File: config.mk
export PLATFORM = ihp-sg13g2
export DESIGN_NAME = inst_fetch
export DESIGN_NICKNAME = d
export VERILOG_FILES = /design/src/rtl/inst_fetch_pkg.sv /design/src/rtl/inst_fetch_queue.sv /design/src/rtl/inst_fetch.sv
export SDC_FILE = /design/constraint.sdc
export NUM_CORES = 1
export LEC_CHECK = 0
export BUFFER_PORTS_ARGS = -buffer_cell sg13g2_buf_2
export CORE_ASPECT_RATIO = 1.5
export CORE_UTILIZATION = 56
export CTS_BUF_LIST = sg13g2_buf_8
export CTS_CLUSTER_DIAMETER = 100
export DETAILED_ROUTE_END_ITERATION = 12
export GPL_TIMING_DRIVEN = 0
export PLACE_DENSITY = 0.85
export SLEW_MARGIN = 20
export SYNTH_ARGS = -nofsm -noshare
export SYNTH_HDL_FRONTEND = slang
export SYNTH_SLANG_ARGS = --single-unit
File: constraint.sdc
create_clock -name clk -period 1.16 [get_ports clk]
set_input_delay 0 -clock clk [delete_from_list [all_inputs] [get_ports clk]]
set_output_delay 0 -clock clk [all_outputs]
set_load 0.01 [all_outputs]
File: src/rtl/inst_fetch_pkg.sv
// Shared fetch/decode definitions: state encoding,
// width defaults and control opcodes.
package inst_fetch_pkg;

  localparam int IW_DEF     = 32;
  localparam int AW_DEF     = 4;
  localparam int QDEPTH_DEF = 2;

  typedef enum logic [1:0] {
    S_IDLE = 2'd0,
    S_RUN  = 2'd1,
    S_HALT = 2'd2
  } state_t;

  // Opcode lives in the top five bits of a word.
  localparam logic [4:0] OPC_JMP  = 5'h01;
  localparam logic [4:0] OPC_HALT = 5'h1B;

  function automatic logic [4:0] opcode(
    input logic [31:0] w
  );
    return w[31:27];
  endfunction

endpackage

File: src/rtl/inst_fetch_queue.sv
// fetch_queue: small sync FIFO with flush,
// carrying {pc, instr} entries to decode.
module fetch_queue #(
  parameter int DEPTH = 2,
  parameter int W     = 36
) (
  input  logic                     clk,
  input  logic                     sys_rst,
  input  logic                     flush,
  input  logic                     push,
  input  logic [W-1:0]             din,
  input  logic                     pop,
  output logic [W-1:0]             dout,
  output logic [$clog2(DEPTH):0]   count
);

  localparam int PW = $clog2(DEPTH);

  logic [W-1:0]  mem [DEPTH];
  logic [PW-1:0] wp;
  logic [PW-1:0] rp;

  assign dout = mem[rp];

  // Storage array, not reset; only live entries are read.
  always_ff @(posedge clk) begin
    if (push) mem[wp] <= din;
  end

  // Pointer and occupancy tracking; flush empties the queue.
  always_ff @(posedge clk) begin
    if (sys_rst || flush) begin
      wp    <= '0;
      rp    <= '0;
      count <= '0;
    end else begin
      if (push) wp <= wp + 1'b1;
      if (pop)  rp <= rp + 1'b1;
      count <= count + (PW+1)'(push)
                     - (PW+1)'(pop);
    end
  end

endmodule

File: src/rtl/inst_fetch.sv
// Fetch stage: instruction memory, PC, prefetch
// queue to decode. Optional FETCH_PERF_EN counters.
module inst_fetch
  import inst_fetch_pkg::*;
#(
  parameter int IW     = IW_DEF,
  parameter int AW     = AW_DEF,
  parameter int QDEPTH = QDEPTH_DEF
) (
  input  logic          clk,
  input  logic          sys_rst,
  input  logic          start,
  input  logic          load_en,
  input  logic [AW-1:0] load_addr,
  input  logic [IW-1:0] load_data,
  output logic          ir_valid,
  output logic [IW-1:0] ir,
  output logic [AW-1:0] ir_pc,
  input  logic          ir_ready,
  input  logic          jmp_valid,
  input  logic [AW-1:0] jmp_target,
  input  logic          halt,
  output logic [AW-1:0] fetch_pc,
  output logic          halted
`ifdef FETCH_PERF_EN
  ,
  output logic [15:0]   perf_fetch_cnt,
  output logic [15:0]   perf_stall_cnt
`endif
);

  localparam int CW = $clog2(QDEPTH) + 1;
  localparam int QW = AW + IW;

  state_t        state;
  logic [IW-1:0] imem [2**AW];
  logic [IW-1:0] rdata;
  logic [AW-1:0] rd_pc;
  logic          inflight;
  logic [CW-1:0] q_count;
  logic [QW-1:0] q_head;
  logic          q_nempty;
  logic          run;
  logic          pop;
  logic          flush;
  logic          issue;
  logic          q_push;
  logic          q_pop;
  logic [CW:0]   occ;

  // The in-flight read acts as the queue's newest
  // entry, so word 0 is visible the cycle it lands.
  assign run      = state == S_RUN;
  assign q_nempty = q_count != '0;
  assign ir_valid = q_nempty | inflight;
  assign ir       = q_nempty ? q_head[IW-1:0]
                             : rdata;
  assign ir_pc    = q_nempty ? q_head[QW-1:IW]
                             : rd_pc;
  assign pop      = ir_valid & ir_ready;
  assign q_pop    = pop & q_nempty;
  assign flush    = run & (jmp_valid | halt);
  assign q_push   = inflight & ~flush
                  & ~(pop & ~q_nempty);
  assign occ      = {1'b0, q_count}
                  + (CW+1)'(inflight)
                  - (CW+1)'(pop);
  assign issue    = run & ~load_en & ~flush
                  & (occ < (CW+1)'(QDEPTH));
  assign halted   = state == S_HALT;

  // Instruction memory write port, no reset.
  always_ff @(posedge clk) begin
    if (load_en) imem[load_addr] <= load_data;
  end

  // State, PC and the registered memory read.
  always_ff @(posedge clk) begin
    if (sys_rst) begin
      state    <= S_IDLE;
      fetch_pc <= '0;
      inflight <= 1'b0;
      rdata    <= '0;
      rd_pc    <= '0;
    end else begin
      inflight <= issue;
      if (issue) begin
        rdata <= imem[fetch_pc];
        rd_pc <= fetch_pc;
      end
      unique case (state)
        S_IDLE: if (start) state <= S_RUN;
        S_RUN: begin
          if (halt)
            state <= S_HALT;
          else if (jmp_valid)
            fetch_pc <= jmp_target;
          else if (issue)
            fetch_pc <= fetch_pc + 1'b1;
        end
        S_HALT: state <= S_HALT;
        default: state <= S_IDLE;
      endcase
    end
  end

  fetch_queue #(
    .DEPTH (QDEPTH),
    .W     (QW)
  ) u_queue (
    .clk     (clk),
    .sys_rst (sys_rst),
    .flush   (flush),
    .push    (q_push),
    .din     ({rd_pc, rdata}),
    .pop     (q_pop),
    .dout    (q_head),
    .count   (q_count)
  );

`ifdef FETCH_PERF_EN
  // Saturating handshake and starvation counters.
  always_ff @(posedge clk) begin
    if (sys_rst) begin
      perf_fetch_cnt <= '0;
      perf_stall_cnt <= '0;
    end else begin
      if (pop && perf_fetch_cnt != 16'hFFFF)
        perf_fetch_cnt <= perf_fetch_cnt + 1'b1;
      if (run && ir_ready && !ir_valid
          && perf_stall_cnt != 16'hFFFF)
        perf_stall_cnt <= perf_stall_cnt + 1'b1;
    end
  end
`endif

endmodule

File: ihp-sg13g2_excerpts/config.mk
# From ihp-sg13g2/config.mk (excerpt)
# A value set with ?= is a default, which the design's own settings replace.
export DONT_USE_CELLS += \
sg13g2_lgcp_1 \
sg13g2_sighold \
sg13g2_slgcp_1 \
sg13g2_dfrbp_2
export CORE_MARGIN ?= 17.5
export PLACE_DENSITY ?= 0.65
export MIN_ROUTING_LAYER    ?= Metal2
export MAX_ROUTING_LAYER    ?= Metal5
File: ihp-sg13g2_excerpts/tech.lef
# From ihp-sg13g2/lef/sg13g2_tech.lef (excerpt)
LAYER Metal2
  TYPE ROUTING ;
  DIRECTION VERTICAL ;
  PITCH 0.48 ;
  WIDTH 0.20 ;
END Metal2
LAYER Metal3
  TYPE ROUTING ;
  DIRECTION HORIZONTAL ;
  PITCH 0.42 ;
  WIDTH 0.20 ;
END Metal3
LAYER Metal4
  TYPE ROUTING ;
  DIRECTION VERTICAL ;
  PITCH 0.48 ;
  WIDTH 0.20 ;
END Metal4
LAYER Metal5
  TYPE ROUTING ;
  DIRECTION HORIZONTAL ;
  PITCH 0.42 ;
  WIDTH 0.20 ;
END Metal5
# From ihp-sg13g2/lef/sg13g2_stdcell.lef (excerpt)
SITE CoreSite
  CLASS CORE ;
  SIZE 0.48 BY 3.78 ;
END CoreSite
File: ihp-sg13g2_excerpts/setRC.tcl
# From ihp-sg13g2/setRC.tcl (excerpt)
# Resistance in kohm and capacitance in pF, per um of wire. Final timing uses extracted values instead.
set_layer_rc -layer Metal2 -resistance 2.53519E-03 -capacitance 1.69121E-04
set_layer_rc -layer Metal3 -resistance 1.54329E-03 -capacitance 1.82832E-04
set_layer_rc -layer Metal4 -resistance 6.31424E-04 -capacitance 1.66454E-04
set_layer_rc -layer Metal5 -resistance 6.84051E-04 -capacitance 8.57431E-05
set_wire_rc -signal -resistance 2.07259E-03 -capacitance 1.73072E-04
set_wire_rc -clock -resistance 2.48603E-03 -capacitance 1.44812E-04
File: ihp-sg13g2_excerpts/cells.lib
/* An excerpt, not the whole library; the values are those that the flow read. Cells: for some kinds
   of gate, the type with the most instances after synthesis of run 1. It also covers part of the
   worst setup path after layout of run 1. Some of that path's arcs have their delay table, with
   only the index points near the path's slews and loads. Where several tables fit an arc's edges,
   the slowest sets its delay; tables that set no delay on this path are left out. Further tables
   are examples, with their first few index points only. Everything else is left out. */
/* ihp-sg13g2/lib/sg13g2_stdcell_typ_1p20V_25C.lib */
library (sg13g2_stdcell_typ_1p20V_25C) {
  delay_model : table_lookup;
  capacitive_load_unit (1,pf);
  leakage_power_unit : "1pW";
  time_unit : "1ns";
  voltage_unit : "1V";
  input_threshold_pct_fall : 50;
  input_threshold_pct_rise : 50;
  nom_temperature : 25;
  nom_voltage : 1.2;
  output_threshold_pct_fall : 50;
  output_threshold_pct_rise : 50;
  slew_lower_threshold_pct_fall : 20;
  slew_lower_threshold_pct_rise : 20;
  slew_upper_threshold_pct_fall : 80;
  slew_upper_threshold_pct_rise : 80;
  operating_conditions (sg13g2_stdcell_typ_1p20V_25C) {
    process : 1;
    temperature : 25;
    voltage : 1.2;
  }
  power_lut_template (POWER_7x7ds1) {
    variable_1 : input_transition_time;
    variable_2 : total_output_net_capacitance;
  }
  lu_table_template (TIMING_DELAY_7x7ds1) {
    variable_1 : input_net_transition;
    variable_2 : total_output_net_capacitance;
  }
  power_lut_template (passive_POWER_7x1ds1) {
    variable_1 : input_transition_time;
  }
  cell (sg13g2_a21oi_1) {
    area : 9.072;
    cell_leakage_power : 114.477;
    pin (Y) {
      direction : "output";
      function : "!((A1*A2)+B1)";
      max_capacitance : 0.3;
    }
    pin (A1) {
      direction : "input";
      capacitance : 0.00301392;
      rise_capacitance : 0.00298592;
      fall_capacitance : 0.00304192;
    }
    pin (A2) {
      direction : "input";
      capacitance : 0.00304949;
      rise_capacitance : 0.00309582;
      fall_capacitance : 0.00300316;
    }
    pin (B1) {
      direction : "input";
      capacitance : 0.00287829;
      rise_capacitance : 0.0029488;
      fall_capacitance : 0.00280779;
    }
  }
  cell (sg13g2_a221oi_1) {
    area : 14.5152;
    pin (Y) {
      direction : "output";
      function : "!((A1*A2)+(B1*B2)+C1)";
      max_capacitance : 0.3;
      timing () {
        related_pin : "C1";
        timing_sense : negative_unate;
        timing_type : combinational;
        when : "(!A1 * !A2 * B1 * !B2)";
        cell_rise (TIMING_DELAY_7x7ds1) {
          index_1 ("0.0186, 0.0966");
          index_2 ("0.0234, 0.039");
          values ( \
            "0.227885, 0.341697", \
            "0.26018, 0.37449" \
          );
        }
      }
    }
    pin (A1) {
      direction : "input";
      capacitance : 0.00296655;
      rise_capacitance : 0.00294125;
      fall_capacitance : 0.00299185;
    }
    pin (A2) {
      direction : "input";
      capacitance : 0.00300247;
      rise_capacitance : 0.00305076;
      fall_capacitance : 0.00295419;
    }
    pin (B1) {
      direction : "input";
      capacitance : 0.00292453;
      rise_capacitance : 0.00291621;
      fall_capacitance : 0.00293285;
    }
    pin (B2) {
      direction : "input";
      capacitance : 0.00302059;
      rise_capacitance : 0.00308525;
      fall_capacitance : 0.00295594;
    }
    pin (C1) {
      direction : "input";
      capacitance : 0.0028559;
      rise_capacitance : 0.00293337;
      fall_capacitance : 0.00277843;
    }
  }
  cell (sg13g2_buf_8) {
    area : 23.5872;
    pin (X) {
      direction : "output";
      function : "A";
      max_capacitance : 2.4;
      timing () {
        related_pin : "A";
        timing_sense : positive_unate;
        timing_type : combinational;
        cell_fall (TIMING_DELAY_7x7ds1) {
          index_1 ("0.0186, 0.0966");
          index_2 ("0.001, 0.1872");
          values ( \
            "0.0630408, 0.128584", \
            "0.100198, 0.166951" \
          );
        }
      }
    }
    pin (A) {
      direction : "input";
      capacitance : 0.00856578;
      rise_capacitance : 0.00870885;
      fall_capacitance : 0.00842272;
    }
  }
  cell (sg13g2_dfrbpq_1) {
    area : 48.9888;
    cell_leakage_power : 510.516;
    pin (Q) {
      direction : "output";
      function : "IQ";
      max_capacitance : 0.3;
    }
    pin (CLK) {
      direction : "input";
      capacitance : 0.00276968;
      rise_capacitance : 0.00296935;
      fall_capacitance : 0.00253673;
      internal_power () {
        rise_power (passive_POWER_7x1ds1) {
          index_1 ("0.0186, 0.0966");
          values ( \
            "0.0110468, 0.0106605" \
          );
        }
      }
    }
    pin (D) {
      direction : "input";
      capacitance : 0.00141962;
      rise_capacitance : 0.00140953;
      fall_capacitance : 0.00142972;
    }
    pin (RESET_B) {
      direction : "input";
      capacitance : 0.00508666;
      rise_capacitance : 0.00509659;
      fall_capacitance : 0.00507838;
    }
    ff (IQ,IQN) {
      clear : "RESET_B'";
      clocked_on : "CLK";
      next_state : "D";
    }
  }
  cell (sg13g2_dfrbpq_2) {
    area : 50.8032;
    pin (Q) {
      direction : "output";
      function : "IQ";
      max_capacitance : 0.6;
      timing () {
        related_pin : "CLK";
        timing_sense : non_unate;
        timing_type : rising_edge;
        cell_rise (TIMING_DELAY_7x7ds1) {
          index_1 ("0.0186, 0.0966, 0.174");
          index_2 ("0.001, 0.0468");
          values ( \
            "0.167479, 0.239245", \
            "0.205028, 0.276785", \
            "0.230715, 0.302456" \
          );
        }
      }
    }
    pin (CLK) {
      direction : "input";
      capacitance : 0.00277906;
      rise_capacitance : 0.00297907;
      fall_capacitance : 0.00254571;
    }
    pin (D) {
      direction : "input";
      capacitance : 0.00142328;
      rise_capacitance : 0.00141333;
      fall_capacitance : 0.00143324;
    }
    pin (RESET_B) {
      direction : "input";
      capacitance : 0.00513072;
      rise_capacitance : 0.00514108;
      fall_capacitance : 0.00512209;
    }
    ff (IQ,IQN) {
      clear : "RESET_B'";
      clocked_on : "CLK";
      next_state : "D";
    }
  }
  cell (sg13g2_mux2_1) {
    area : 18.144;
    cell_leakage_power : 246.339;
    pin (X) {
      direction : "output";
      function : "(!S*A0)+(S*A1)";
      max_capacitance : 0.3;
      internal_power () {
        related_pin : "S";
        rise_power (POWER_7x7ds1) {
          index_1 ("0.0186, 0.0966");
          index_2 ("0.001, 0.0234, 0.039");
          values ( \
            "0.00907677, 0.00945737, 0.00948487", \
            "0.00898543, 0.00934673, 0.00940513" \
          );
        }
      }
    }
    pin (A0) {
      direction : "input";
      capacitance : 0.00278055;
      rise_capacitance : 0.00282301;
      fall_capacitance : 0.00273808;
    }
    pin (A1) {
      direction : "input";
      capacitance : 0.00288461;
      rise_capacitance : 0.0029269;
      fall_capacitance : 0.00284232;
    }
    pin (S) {
      direction : "input";
      capacitance : 0.00505031;
      rise_capacitance : 0.00509659;
      fall_capacitance : 0.00500403;
    }
  }
  cell (sg13g2_nand2_1) {
    area : 7.2576;
    pin (Y) {
      direction : "output";
      function : "!(A*B)";
      max_capacitance : 0.3;
      timing () {
        related_pin : "A";
        timing_sense : negative_unate;
        timing_type : combinational;
        cell_fall (TIMING_DELAY_7x7ds1) {
          index_1 ("0.0186, 0.0966, 0.174");
          index_2 ("0.001, 0.0234");
          values ( \
            "0.0301493, 0.124142", \
            "0.0529312, 0.165599", \
            "0.0657727, 0.201198" \
          );
        }
      }
    }
    pin (A) {
      direction : "input";
      capacitance : 0.00288593;
      rise_capacitance : 0.00292764;
      fall_capacitance : 0.00284422;
    }
    pin (B) {
      direction : "input";
      capacitance : 0.00297812;
      rise_capacitance : 0.00309603;
      fall_capacitance : 0.0028602;
    }
  }
  cell (sg13g2_o21ai_1) {
    area : 9.072;
    cell_leakage_power : 126.64;
    pin (Y) {
      direction : "output";
      function : "!((A1+A2)*B1)";
      max_capacitance : 0.3;
    }
    pin (A1) {
      direction : "input";
      capacitance : 0.00337155;
      rise_capacitance : 0.00346418;
      fall_capacitance : 0.00327892;
    }
    pin (A2) {
      direction : "input";
      capacitance : 0.0033406;
      rise_capacitance : 0.00352754;
      fall_capacitance : 0.00315366;
    }
    pin (B1) {
      direction : "input";
      capacitance : 0.00320963;
      rise_capacitance : 0.00329962;
      fall_capacitance : 0.00311964;
    }
  }
}
After elaboration in Yosys (flattened, before gate mapping)
Memory sizes are Yosys's and may differ from the RTL's. A register that Yosys moved wholly into a read port is not among the register bits.
Cells that the tools add are included.
{"block": "totals", "reg_bits": 15, "mem_bits_rw": 584, "n_memories": 2}
{"name": "imem", "depth": 16, "word_bits": 32, "read_ports": 1, "rd_clocked_by_memory_dff": 1, "write_ports": 1, "line": "inst_fetch.sv:36", "source": "logic [IW-1:0] imem [2**AW];"}
{"name": "u_queue.mem", "depth": 2, "word_bits": 36, "read_ports": 1, "rd_clocked_by_memory_dff": 1, "write_ports": 1, "line": "inst_fetch_queue.sv:19", "source": "logic [W-1:0] mem [DEPTH];"}
{"block": "op_classes", "n_addsub": 7, "n_lt_le_gt_ge": 1, "n_eq_ne": 4, "muxes": 13, "bitwise": 16, "n_reduce_logical": 6}
{"cell": "$mux 32", "count": 1}
{"cell": "$mux 4", "count": 3}
{"cell": "$and 1x1->1", "count": 9}
{"cell": "$mux 1", "count": 6}
{"cell": "$pmux 2 s3", "count": 1}
{"cell": "$not 1->1", "count": 5}
{"cell": "$add 4x1->4 const B", "count": 1}
{"cell": "$mux 2", "count": 2}
{"cell": "$ne 2x2->1 const B", "count": 2}
{"cell": "$reduce_bool 2->1", "count": 2}
{"cell": "$add 2x1->3", "count": 1}
{"cell": "$lt 3x2->1 const B", "count": 1}
{"cell": "$reduce_and 3->1", "count": 1}
{"cell": "$sub 3x1->3", "count": 1}
{"cell": "$add 1x1->1 const B", "count": 2}
{"cell": "$add 2x1->2", "count": 1}
{"cell": "$eq 2x1->1 const B", "count": 1}
{"cell": "$eq 2x2->1 const B", "count": 1}
{"cell": "$logic_not 2->1", "count": 1}
{"cell": "$or 1x1->1", "count": 2}
{"cell": "$reduce_and 2->1", "count": 1}
{"cell": "$sub 2x1->2", "count": 1}
{"cell": "$logic_or 1x1->1", "count": 1}

Depth between registers and ports, before layout
Gate-level depths: netlist of run 1.
{"block": "logic_depth", "ltp_word": 8, "depth_mapped": 11, "depth_no_buf": 6}

By module
A second synthesis of run 1 with hierarchy kept.
{"block": "unflattened", "hier_cells": 1905, "area_unflattened_um2": 52979.2}
{"module": "inst_fetch", "instances": 1, "cells_each": 1690, "area_per_inst_um2": 46703.3, "seq_area_each_um2": 27188.8}
{"module": "fetch_queue", "instances": 1, "cells_each": 215, "area_per_inst_um2": 6276.0, "seq_area_each_um2": 3772.1}

Least setup slack after synthesis of run 1
Ideal clock, no wire load.
{"block": "synth_path", "path_type": "flip-flop to flip-flop", "startpoint": "register fetch_pc[0]", "endpoint": "register rdata[10] (read register of imem)", "t_arrival_ns": 1.099, "setup_slack_ns": -0.064, "stages_incl_launch_ff": 7, "period_less_slack_ns": 1.224, "cell_sequence": "dfrbpq_1 -> buf_8 -> buf_4 -> buf_2 -> mux4_1 -> a221oi_1 -> a21oi_1"}
{"item": "start, declared", "line": "inst_fetch.sv:23", "source": "output logic [AW-1:0] fetch_pc,"}
{"item": "start signal, assigned", "line": "inst_fetch.sv:97", "source": "fetch_pc <= jmp_target;"}
{"item": "start signal, assigned", "line": "inst_fetch.sv:99", "source": "fetch_pc <= fetch_pc + 1'b1;"}
{"item": "end, declared", "line": "inst_fetch.sv:37", "source": "logic [IW-1:0] rdata;"}

Use of the excerpt's cells after synthesis of run 1
{"cell": "mux2_1", "count": 635, "area_um2": 11521.4}
{"cell": "dfrbpq_1", "count": 632, "area_um2": 30960.9}
{"cell": "o21ai_1", "count": 170, "area_um2": 1542.2}
{"cell": "a21oi_1", "count": 140, "area_um2": 1270.1}
{"cell": "nand2_1", "count": 70, "area_um2": 508.0}
{"cell": "buf_8", "count": 35, "area_um2": 825.6}
{"cell": "a221oi_1", "count": 15, "area_um2": 217.7}
{"cell": "other types (27)", "count": 588, "area_um2": 7246.9}
{"cell": "all cells", "count": 2285, "area_um2": 54092.9}

Worst setup path after layout of run 1, arc by arc
Extracted parasitics: loads include the wires, and delays are computed at the effective capacitance, not at the whole load.
{"block": "layout_path_start", "path_type": "flip-flop to flip-flop", "launch_clk_at_ns": 0.3682}
{"cell": "dfrbpq_2", "pins": "CLK->Q", "edge_in_out": "rise->rise", "wire_delay_in_ns": 0.0000, "in_slew_ns": 0.0390, "output_load_pF": 0.0285, "arc_delay_ns": 0.2199}
{"cell": "buf_8", "pins": "A->X", "edge_in_out": "rise->rise", "wire_delay_in_ns": 0.0009, "in_slew_ns": 0.0691, "output_load_pF": 0.0658, "arc_delay_ns": 0.1045}
{"cell": "buf_1", "pins": "A->X", "edge_in_out": "rise->rise", "wire_delay_in_ns": 0.0033, "in_slew_ns": 0.0465, "output_load_pF": 0.0149, "arc_delay_ns": 0.1024}
{"cell": "nand2_1", "pins": "A->Y", "edge_in_out": "rise->fall", "wire_delay_in_ns": 0.0002, "in_slew_ns": 0.0689, "output_load_pF": 0.0098, "arc_delay_ns": 0.0866}
{"cell": "buf_4", "pins": "A->X", "edge_in_out": "fall->fall", "wire_delay_in_ns": 0.0001, "in_slew_ns": 0.0727, "output_load_pF": 0.0679, "arc_delay_ns": 0.1342}
{"cell": "buf_4", "pins": "A->X", "edge_in_out": "fall->fall", "wire_delay_in_ns": 0.0024, "in_slew_ns": 0.0669, "output_load_pF": 0.0486, "arc_delay_ns": 0.1178}
{"cell": "buf_8", "pins": "A->X", "edge_in_out": "fall->fall", "wire_delay_in_ns": 0.0010, "in_slew_ns": 0.0516, "output_load_pF": 0.0819, "arc_delay_ns": 0.1063}
{"cell": "o21ai_1", "pins": "A2->Y", "edge_in_out": "fall->rise", "wire_delay_in_ns": 0.0010, "in_slew_ns": 0.0460, "output_load_pF": 0.0150, "arc_delay_ns": 0.1687}
{"cell": "nor2_2", "pins": "A->Y", "edge_in_out": "rise->fall", "wire_delay_in_ns": 0.0003, "in_slew_ns": 0.1776, "output_load_pF": 0.0105, "arc_delay_ns": 0.0879}
{"cell": "a221oi_1", "pins": "C1->Y", "edge_in_out": "fall->rise", "wire_delay_in_ns": 0.0002, "in_slew_ns": 0.0556, "output_load_pF": 0.0269, "arc_delay_ns": 0.2680}
{"cell": "a21oi_1", "pins": "A2->Y", "edge_in_out": "rise->fall", "wire_delay_in_ns": 0.0014, "in_slew_ns": 0.3950, "output_load_pF": 0.0084, "arc_delay_ns": 0.1764}
{"block": "layout_capture", "t_arrival_ns": 1.9517, "required_ns": 1.3904, "setup_slack_ns": -0.5613}

==> results of run 1 <==
## report_power, final
group	switching, mW	internal [mW]
clock network	5.83	6.17
logic	2.96	3.69
registers	1.80	34.7
## synthesized netlist by cell type
cell type / number / area, um2
a21o_1: 23 / 292.1
a21oi_1: 140 / 1270
a21oi_2: 2 / 29.03
a221oi_1: 15 / 217.7
a22oi_1: 42 / 455.6
and2_1: 7 / 63.50
and3_1: 1 / 12.70
buf_1: 88 / 638.7
buf_16: 2 / 90.72
buf_2: 87 / 789.3
buf_4: 39 / 566.1
buf_8: 35 / 825.6
dfrbpq_1: 632 / 30960
inv_1: 7 / 38.10
inv_2: 1 / 7.258
mux2_1: 635 / 11520
mux4_1: 59 / 2248
nand2_1: 70 / 508.0
nand2_2: 2 / 21.77
nand2b_1: 51 / 462.7
nand2b_2: 2 / 29.03
nand3_1: 15 / 136.1
nand3b_1: 3 / 38.10
nand4_1: 2 / 21.77
nor2_1: 65 / 471.7
nor2_2: 2 / 21.77
nor2b_1: 66 / 598.8
nor3_1: 10 / 90.72
nor3_2: 1 / 16.33
nor4_1: 2 / 21.77
o21ai_1: 170 / 1542
or2_1: 7 / 63.50
tiehi: 1 / 7.258
xnor2_1: 1 / 14.52
## cell usage in the layout (no fill, tap or decap), types with 43 or more instances in the layout
cell / n
mux2_1: 635
buf_1: 204
buf_2: 142
o21ai_1: 170
nand2b_1: 50
buf_16: 114
a21oi_1: 91
mux4_1: 59
nor2_1: 54
nor2b_1: 55
buf_8: 206
a21oi_2: 51
tiehi: 632
nand2_2: 43
dlygate4sd3_1: 45
dfrbpq_1: 623
## registers in the layout, summed over array words and instances, names as in the netlist, named ones only
signal,count
inflight,1
state,2
rd_pc,4
rdata,32
fetch_pc,4
u_queue.rp,1
u_queue.count,2
imem,512
u_queue.wp,1
u_queue.mem,72
## what timing repair did
| action | 4_1_cts | 5_1_grt |
|---|---|---|
| hold buffers | 40 | 5 |
| resized for setup | 542 | 190 |
| setup endpoints to repair | 148 | 206 |
| pin swaps | 82 | 82 |
| hold endpoints to repair | 222 | 1 |
| setup buffers | 86 | 65 |
## worst max-delay path, cell delays in order (launching register included)
cell and delay [ns]:
dfrbpq_2 0.22, buf_8 0.10, buf_1 0.10, nand2_1 0.09
buf_4 0.13, buf_4 0.12, buf_8 0.11, o21ai_1 0.17
nor2_2 0.09, a221oi_1 0.27, a21oi_1 0.18
## area by class of cell
class / instances / area (um2) / share of cell area, %
Inverter: 8 / 50.80 / 0.07208
Timing Repair Buffer: 422 / 7789 / 11.05
Multi-Input combinational cell: 1393 / 20730 / 29.41
Clock buffer: 97 / 2288 / 3.246
Tie cell: 632 / 4587 / 6.507
Sequential cell: 632 / 30980 / 43.95
Buffer: 234 / 4066 / 5.769
## worst paths after layout
kind	startpoint	to	slack [ns]	depth (start not counted)
setup reg to reg	fetch_pc[1]	rdata[11]	-0.56	10
hold / removal	load_addr[3]	imem[1][0]	0.09	4
hold reg to reg	imem[0][8]	imem[0][8]	0.32	1
setup / recovery	fetch_pc[1]	rdata[11]	-0.56	10
## logic make-up (layout without fill, tap and decap cells)
logic type      Yosys count  count (layout)
other cells               1             632
mux                     694             694
simple gates            306             306
compound gates          392             392
flops                   632             632
buf+inv                 259             761
xor+xnor                  1               1
## stage by stage
step	hold WS (ns)	total power [mW]	std cells	setup WS (ns)	setup TNS, ns
final	0.08514	55.15	3418	-0.5613	-33.88
after global routing	0.06461	56.06	3418	-0.5532	-38.98
after CTS	0.002581	53.54	3360	-0.3994	-17.98
after detailed placement	0.1855	41.75	3145	-1.870	-199.00
after global placement	0.2302	41.15	2966	-0.5960	-15.92
after floorplan	0.1577	39.98	2916	0.006338	0
## per-layer routing
| metal | vias to the layer above | GRT usage [%] |
|---|---|---|
| Metal1 | 10370 | - |
| Metal2 | 12460 | 41.46 |
| Metal3 | 2540 | 20.72 |
| Metal4 | 143 | 6.284 |
| Metal5 | - | 0 |
==> impl_metrics.env, run 1 <==
export IMPL_outcome="complete, but fails checks"
export IMPL_failed_checks="max-fanout violations, negative setup slack"
export IMPL_route_detailed_wl_per_inst_um=49.98
export IMPL_synthCells=2285
export IMPL_fin_worst_skew_ns=0.02152
export IMPL_dr_pass1_iters=7
export IMPL_ys_seq_elements=632
export IMPL_synthMuxAreaShare_pct=25.46
export IMPL_port_buffers=50
export IMPL_core_area_mm2=0.09580
export IMPL_dieWidth_um=288.8
export IMPL_drt_iter0_drc=3055
export IMPL_wl_metal3_um=58630
export IMPL_post_synth_instance_area_mm2=0.05409
export IMPL_final_nets=3466
export IMPL_synth_simple_area_share_pct=4.766
export IMPL_cts_sinks=632
export IMPL_dp_hpwl_um=103800
export IMPL_grt_start_max_net_pins=17
export IMPL_vdd_drop_max_v=0.01695
export IMPL_grt_setup_unrepaired="yes"
export IMPL_start_util_pct=56.47
export IMPL_antenna_found_initial=0
export IMPL_final_util_pct=73.58
export IMPL_synth_xor_area_share_pct=0.02683
export IMPL_numCtsBuffers=96
export IMPL_vias_per_cell=7.464
export IMPL_period_needed_ns=1.721
export IMPL_grt_usage_pct=16.36
export IMPL_arrival_ns=1.95
export IMPL_avgSynthCellArea_um2=23.67
export IMPL_ys_warn_count=1
export IMPL_design_area_mm2=0.07049
export IMPL_cts_root_buf="buf_8"
export IMPL_p_leak_nw=2338
export IMPL_drive_gt1_share_pct=18.99
export IMPL_placed_area_mm2=0.06047
export IMPL_power_density_mw_per_mm2=782.4
export IMPL_clockBufferDepth=3
export IMPL_setup_worst_path_class="flop to flop"
export IMPL_fin_ws_ns=-0.5613
export IMPL_taps=0
export IMPL_io_pin_count=89
export IMPL_wl_metal2_um=77480
export IMPL_cp_end_kind="flop"
export IMPL_drt_total_wl_um=170800
export IMPL_slew_headroom_pct=81.88
export IMPL_drv_cap=0
export IMPL_die_area_mm2=0.1200
export IMPL_setup_violations_final=206
export IMPL_final_max_slew_viol_count=0
export IMPL_diodes=0
export IMPL_final_antenna_net_count=0
export IMPL_drv_fanout=1
export IMPL_drc_errors=0
export IMPL_clk_pin_slew_ns=0.04
export IMPL_worstPathMaxFanout=8
export IMPL_clk_latency_ns=0.38
export IMPL_routed_top_layer="Metal5"
export IMPL_synth_compound_area_share_pct=7.038
export IMPL_cts_tree="done"
export IMPL_dr_wl_metal4_um=33670
export IMPL_gp_congestion=0.4925
export IMPL_fill_cells=3207
export IMPL_fmax_mhz=581.0
export IMPL_grt_pass1_vias=23240
export IMPL_holdCritPathClass="input pin to flop"
export IMPL_finalHoldViolCount=0
export IMPL_rows=100
export IMPL_gr_total_overflow=0
export IMPL_startpoint_type="flop"
export IMPL_yosysSeqAreaShare_pct=57.24
export IMPL_synth_cell_types=34
export IMPL_vias=25510
export IMPL_synth_comb_area_leader="multiplexers"
export IMPL_worst_pin_slew_ns=0.4543
export IMPL_die_y_um=415.7
export IMPL_htree_levels=4
export IMPL_grt_pass1_wl_um=213500
export IMPL_finalCritPeriodShare_pct=148.4
export IMPL_worst_ep_required_time_ns=1.39
export IMPL_area_growth_pct=30.30
(Power assumes the default switching activity.)
==> run 2: changes to the inputs <==
--- a/config.mk
+++ b/config.mk
@@ -12,7 +12,9 @@
 export CTS_CLUSTER_DIAMETER = 100
 export DETAILED_ROUTE_END_ITERATION = 12
 export GPL_TIMING_DRIVEN = 0
+export HOLD_SLACK_MARGIN = 0.06
 export PLACE_DENSITY = 0.85
+export SKIP_LAST_GASP = 1
 export SLEW_MARGIN = 20
 export SYNTH_ARGS = -nofsm -noshare
 export SYNTH_HDL_FRONTEND = slang
==> run 2 against run 1 <==
  * The flow still finishes with violations (max-fanout violations, negative setup slack)
  * Sequential power hardly changed
  * Combinational power hardly changed
  * Fmax is 3.3% higher
  * Critical path depth is 3 higher
  * Wire length is 0.17% lower
  * First-iteration DRC count is 5.1% higher
  * Clock power hardly changed
  * Clock skew is 0.0038 ns lower
==> impl_metrics.env, run 2 (synthesized netlist as in run 1, its figures left out) <==
export IMPL_failed_checks="max-fanout violations, negative setup slack"
export IMPL_slew_headroom_pct=81.21
export IMPL_drt_total_wl_um=170500
export IMPL_clk_latency_ns=0.38
export IMPL_largestRegisters="imem: 512 flops, u_queue.mem: 72 flops, rdata: 32 flops"
export IMPL_route_detailed_wl_per_inst_um=49.64
export IMPL_start_util_pct=56.47
export IMPL_fin_ws_ns=-0.5069
export IMPL_holdCritPathClass="input pin to flop"
export IMPL_placed_area_mm2=0.06047
export IMPL_gr_total_overflow=0
export IMPL_final_antenna_net_count=0
export IMPL_die_y_um=415.7
export IMPL_period_needed_ns=1.667
export IMPL_fill_cells=3258
export IMPL_layout_common_cells="mux2_1 (635), tiehi (632), dfrbpq_1 (623)"
export IMPL_setup_violations_final=255
export IMPL_grt_setup_unrepaired="yes"
export IMPL_port_buffers=50
export IMPL_area_growth_pct=30.26
export IMPL_gp_congestion=0.4925
export IMPL_drt_iter0_drc=3211
export IMPL_vdd_drop_max_v=0.009326
export IMPL_power_density_mw_per_mm2=781.1
export IMPL_cts_sinks=632
export IMPL_grt_pass1_vias=23290
export IMPL_final_util_pct=73.55
export IMPL_dieWidth_um=288.8
export IMPL_crit_path_max_incr_delay_ns=0.29
export IMPL_cts_root_buf="buf_8"
export IMPL_dr_pass1_iters=5
export IMPL_arrival_ns=1.90
export IMPL_largest_reg_flops=512
export IMPL_dr_wl_metal4_um=33520
export IMPL_drv_cap=0
export IMPL_rows=100
export IMPL_cp_common_cell="buf_16"
export IMPL_crit_chain="buf_16 > buf_4 > buf_16 > buf_16 > buf_16 > nand3b_1 > buf_4 > buf_8 > buf_16 > nor2_2 > nor2_2 > a221oi_1 > nor2_1"
export IMPL_grt_usage_pct=16.39
export IMPL_drive_gt1_share_pct=18.08
export IMPL_final_max_slew_viol_count=0
export IMPL_setup_worst_path_class="flop to flop"
export IMPL_diodes=0
export IMPL_wl_metal3_um=58110
export IMPL_crit_slowest_cell="a221oi_1"
export IMPL_worst_ep_required_time_ns=1.39
export IMPL_fmax_mhz=599.9
export IMPL_vias_per_cell=7.390
export IMPL_worst_pin_slew_ns=0.4711
export IMPL_io_pin_count=89
export IMPL_finalCritPeriodShare_pct=143.7
export IMPL_clk_pin_slew_ns=0.04
export IMPL_numCtsBuffers=96
export IMPL_regMostFlops="imem"
export IMPL_final_nets=3483
export IMPL_vias=25380
export IMPL_worstPathMaxFanout=8
export IMPL_outcome="complete, but fails checks"
export IMPL_antenna_found_initial=0
export IMPL_wl_metal2_um=77920
export IMPL_cp_end_kind="flop"
export IMPL_drc_errors=0
export IMPL_core_area_mm2=0.09580
export IMPL_cts_tree="done"
export IMPL_grt_start_max_net_pins=17
export IMPL_startpoint_type="flop"
export IMPL_finalHoldViolCount=0
export IMPL_fin_worst_skew_ns=0.01769
export IMPL_grt_pass1_wl_um=213900
export IMPL_final_common_cell="mux2_1"
export IMPL_clockBufferDepth=3
export IMPL_taps=0
export IMPL_drv_fanout=1
export IMPL_die_area_mm2=0.1200
export IMPL_p_leak_nw=2329
export IMPL_design_area_mm2=0.07047
export IMPL_dp_hpwl_um=103800
export IMPL_htree_levels=4
==> run 2: timing repair <==
| action | in CTS | in global routing |
|---|---|---|
| hold endpoints to repair | 273 | 0 |
| hold buffers | 44 | 0 |
| pin swaps | 72 | 94 |
| setup buffers | 86 | 91 |
| gates cloned | 0 | 0 |
| endpoints found under the setup margin | 148 | 194 |
| gates resized for setup | 478 | 217 |
==> run 2: power by group <==
part	switching [mW]	internal (mW)	total, mW
sequential	1.77	34.7	36.5
combinational	2.95	3.69	6.64
clock	5.77	6.17	11.9
==> run 2: final timing paths <==
check	from	endpoint	slack [ns]	depth (start not counted)
setup / recovery	fetch_pc[0]	rdata[27]	-0.51	13
setup reg to reg	fetch_pc[0]	rdata[27]	-0.51	13
hold reg to reg	imem[0][8]	imem[0][8]	0.32	1
hold / removal	load_addr[3]	imem[2][31]	0.14	4
==> run 2: cell type report <==
cell class	instances	area, um2	area share (%)
Buffer	235	4019	5.703
Clock buffer	97	2288	3.247
Inverter	8	58.06	0.08240
Multi-Input combinational cell	1393	20630	29.27
Sequential cell	632	30980	43.96
Tie cell	632	4587	6.509
Timing Repair Buffer	438	7909	11.22
==> run 2: routing by layer <==
| metal | share of wire [%] | GRT usage, % | up-vias |
|---|---|---|---|
| Metal3 | 34 | 20.54 | 2508 |
| Metal2 | 46 | 41.30 | 12320 |
| Metal1 | - | - | 10400 |
| Metal4 | 20 | 6.738 | 158 |
| Metal5 | 0.57 | 0.06822 | - |
==> run 2: worst max-delay path, delay by kind of cell, from the launching register on <==
kind            cells  cell delay (ns)
flops               1             0.23
buf+inv             8             0.70
compound gates      1             0.29
simple gates        4             0.32
==> run 2: metrics by stage <==
step	power, mW	TNS (ns)	hold WS (ns)	setup WS [ns]	instances
after floorplan	39.98	0	0.1577	0.006338	2916
after global placement	41.15	-15.92	0.2302	-0.5960	2966
after CTS	53.53	-23.78	0.07071	-0.3994	3364
after detailed placement	41.75	-199.00	0.1855	-1.870	3145
final	55.04	-37.79	0.1358	-0.5069	3435
after global routing	55.96	-43.80	0.07682	-0.5350	3435
==> run 3: changes to the inputs <==
--- a/config.mk
+++ b/config.mk
@@ -6,14 +6,16 @@
 export NUM_CORES = 1
 export LEC_CHECK = 0
 export BUFFER_PORTS_ARGS = -buffer_cell sg13g2_buf_2
+export CELL_PAD_IN_SITES_DETAIL_PLACEMENT = 1
+export CELL_PAD_IN_SITES_GLOBAL_PLACEMENT = 1
 export CORE_ASPECT_RATIO = 1.5
-export CORE_UTILIZATION = 56
+export CORE_UTILIZATION = 49
 export CTS_BUF_LIST = sg13g2_buf_8
 export CTS_CLUSTER_DIAMETER = 100
 export DETAILED_ROUTE_END_ITERATION = 12
 export GPL_TIMING_DRIVEN = 0
 export HOLD_SLACK_MARGIN = 0.06
-export PLACE_DENSITY = 0.85
+export PLACE_DENSITY = 0.86
 export SKIP_LAST_GASP = 1
 export SLEW_MARGIN = 20
 export SYNTH_ARGS = -nofsm -noshare
==> run 3 against run 2 <==
  * The flow still finishes with violations (max-fanout violations, negative setup slack)
  * Worst hold slack worse by 0.014 ns
  * Non-clock buffer count is 22 lower
  * Clock-buffer cell count is 1 higher
  * Die area is 13% higher
  * Critical path type unchanged
  * Highest routed layer unchanged
==> impl_metrics.env, run 3 (synthesized netlist as in run 1, its figures left out) <==
export IMPL_die_area_mm2=0.1354
export IMPL_setup_worst_path_class="flop to flop"
export IMPL_outcome="complete, but fails checks"
export IMPL_crit_path_max_incr_delay_ns=0.25
export IMPL_place_ws_ns=-2.013
export IMPL_start_util_pct=49.40
export IMPL_arrival_ns=1.99
export IMPL_cts_root_buf="buf_8"
export IMPL_finalCritPeriodShare_pct=150.5
export IMPL_gp_congestion=0.4719
export IMPL_largestRegisters="imem: 512 flops, u_queue.mem: 72 flops, rdata: 32 flops"
export IMPL_failed_checks="max-fanout violations, negative setup slack"
export IMPL_drv_cap=0
export IMPL_dr_pass1_iters=6
export IMPL_die_y_um=441.9
export IMPL_slew_headroom_pct=80.26
export IMPL_largest_reg_flops=512
export IMPL_clk_pin_slew_ns=0.04
export IMPL_final_common_cell="mux2_1"
export IMPL_fill_cells=6045
export IMPL_setup_violations_final=210
export IMPL_grt_pass1_vias=23850
export IMPL_worst_ep_required_time_ns=1.40
export IMPL_power_density_mw_per_mm2=795.6
export IMPL_diodes=0
export IMPL_finalHoldViolCount=0
export IMPL_drive_gt1_share_pct=17.83
export IMPL_final_util_pct=64.08
export IMPL_vias=25380
export IMPL_clockBufferDepth=3
export IMPL_fin_worst_skew_ns=0.02309
export IMPL_grt_usage_pct=15.96
export IMPL_final_max_slew_viol_count=0
export IMPL_routed_top_layer="Metal5"
export IMPL_route_detailed_wl_per_inst_um=55.22
export IMPL_holdCritPathClass="input pin to flop"
export IMPL_numCtsBuffers=97
export IMPL_worstPathMaxFanout=8
export IMPL_cp_end_kind="flop"
export IMPL_grt_pass1_wl_um=232700
export IMPL_period_needed_ns=1.745
export IMPL_startpoint_type="flop"
export IMPL_cts_tree="done"
export IMPL_drc_errors=0
export IMPL_crit_slowest_cell="dfrbpq_2"
export IMPL_wl_metal3_um=64510
export IMPL_rows=107
export IMPL_taps=0
export IMPL_grt_start_max_net_pins=17
export IMPL_final_antenna_net_count=0
export IMPL_drt_total_wl_um=188600
export IMPL_cts_sinks=632
export IMPL_dp_hpwl_um=113900
export IMPL_port_buffers=50
export IMPL_seq_area_mm2=0.03098
export IMPL_p_leak_nw=2708
export IMPL_final_nets=3462
export IMPL_core_area_mm2=0.1095
export IMPL_fin_ws_ns=-0.5854
export IMPL_dr_wl_metal4_um=30400
export IMPL_drv_fanout=1
export IMPL_io_pin_count=89
export IMPL_multiInputGateArea_mm2=0.02060
export IMPL_grt_setup_unrepaired="yes"
export IMPL_gr_total_overflow=0
export IMPL_crit_chain="buf_16 > buf_16 > buf_16 > buf_1 > buf_16 > buf_16 > buf_16 > buf_8 > mux2_1 > a22oi_1 > a21oi_2 > a21oi_2 > a21oi_1"
export IMPL_crit_family="buffers and inverters"
export IMPL_wl_metal2_um=93180
export IMPL_clk_latency_ns=0.38
export IMPL_worst_pin_slew_ns=0.4949
export IMPL_fmax_mhz=572.9
export IMPL_dieWidth_um=306.3
export IMPL_antenna_found_initial=0
export IMPL_regMostFlops="imem"
export IMPL_vias_per_cell=7.431
export IMPL_layout_common_cells="mux2_1 (634), tiehi (632), dfrbpq_1 (624)"
export IMPL_vdd_drop_max_v=0.01253
export IMPL_cp_common_cell="buf_16"
export IMPL_path_buf_inv=8
export IMPL_area_growth_pct=29.71
export IMPL_drt_iter0_drc=2880
export IMPL_htree_levels=4
run 3: changes by cell type in the layout (fill, tap and decap cells not counted), moves of 6 or more:
cell / before / now
buf_1: 226 / 209
buf_4: 45 / 35
buf_2: 140 / 147
nand2_2: 33 / 27
nand2_1: 39 / 45
run 3: final timing paths:
kind / from / to / slack, ns / cells after the start
max: fetch_pc[0] / rdata[25] / -0.59 / 13
min: load_addr[2] / imem[0][0] / 0.12 / 4
max reg2reg: fetch_pc[0] / rdata[25] / -0.59 / 13
min reg2reg: imem[14][4] / imem[14][4] / 0.32 / 1
run 3: tightest hold or removal path, stage by stage:
cell and delay [ns]:
buf_2 0.10, nor3_1 0.06, buf_2 0.14, mux2_1 0.15
run 3: repair_timing:
action                                  CTS  global route
pin swaps                               101            81
hold endpoints to repair                273             0
resized for setup                       527           163
setup buffers                            78            72
hold buffers                             47             0
endpoints found under the setup margin  172           268
run 3: cell type report:
class,instances,share of cell area (%)
Clock inverter,1,0.01551
Multi-Input combinational cell,1393,29.36
Timing Repair Buffer,412,10.76
Sequential cell,632,44.14
Inverter,8,0.07499
Tie cell,632,6.537
Buffer,239,5.813
Clock buffer,98,3.294
run 3: metrics by stage:
stage / hold WS, ns / total power, mW / setup TNS [ns] / cells / area (um2)
after global routing: 0.08384 / 56.87 / -41.04 / 3415 / 70170
after global placement: 0.2442 / 41.21 / -18.74 / 2966 / 59170
after floorplan: 0.1577 / 39.98 / 0 / 2916 / 58720
final: 0.1219 / 55.82 / -36.08 / 3415 / 70170
after detailed placement: 0.1826 / 41.87 / -215.37 / 3145 / 60470
after CTS: 0.06007 / 53.86 / -23.64 / 3361 / 68210
run 3: where the power goes:
part | internal [mW] | switching, mW | total (mW)
Sequential | 34.7 | 1.91 | 36.6
Combinational | 3.70 | 3.17 | 6.86
Clock | 6.24 | 6.11 | 12.4
Total | 44.6 | 11.2 | 55.8
run 3: metal layers:
metal	global-route usage, %	vias up
Metal2	40.96	12910
Metal5	0	-
Metal4	5.198	72
Metal3	20.21	2046
Metal1	-	10350
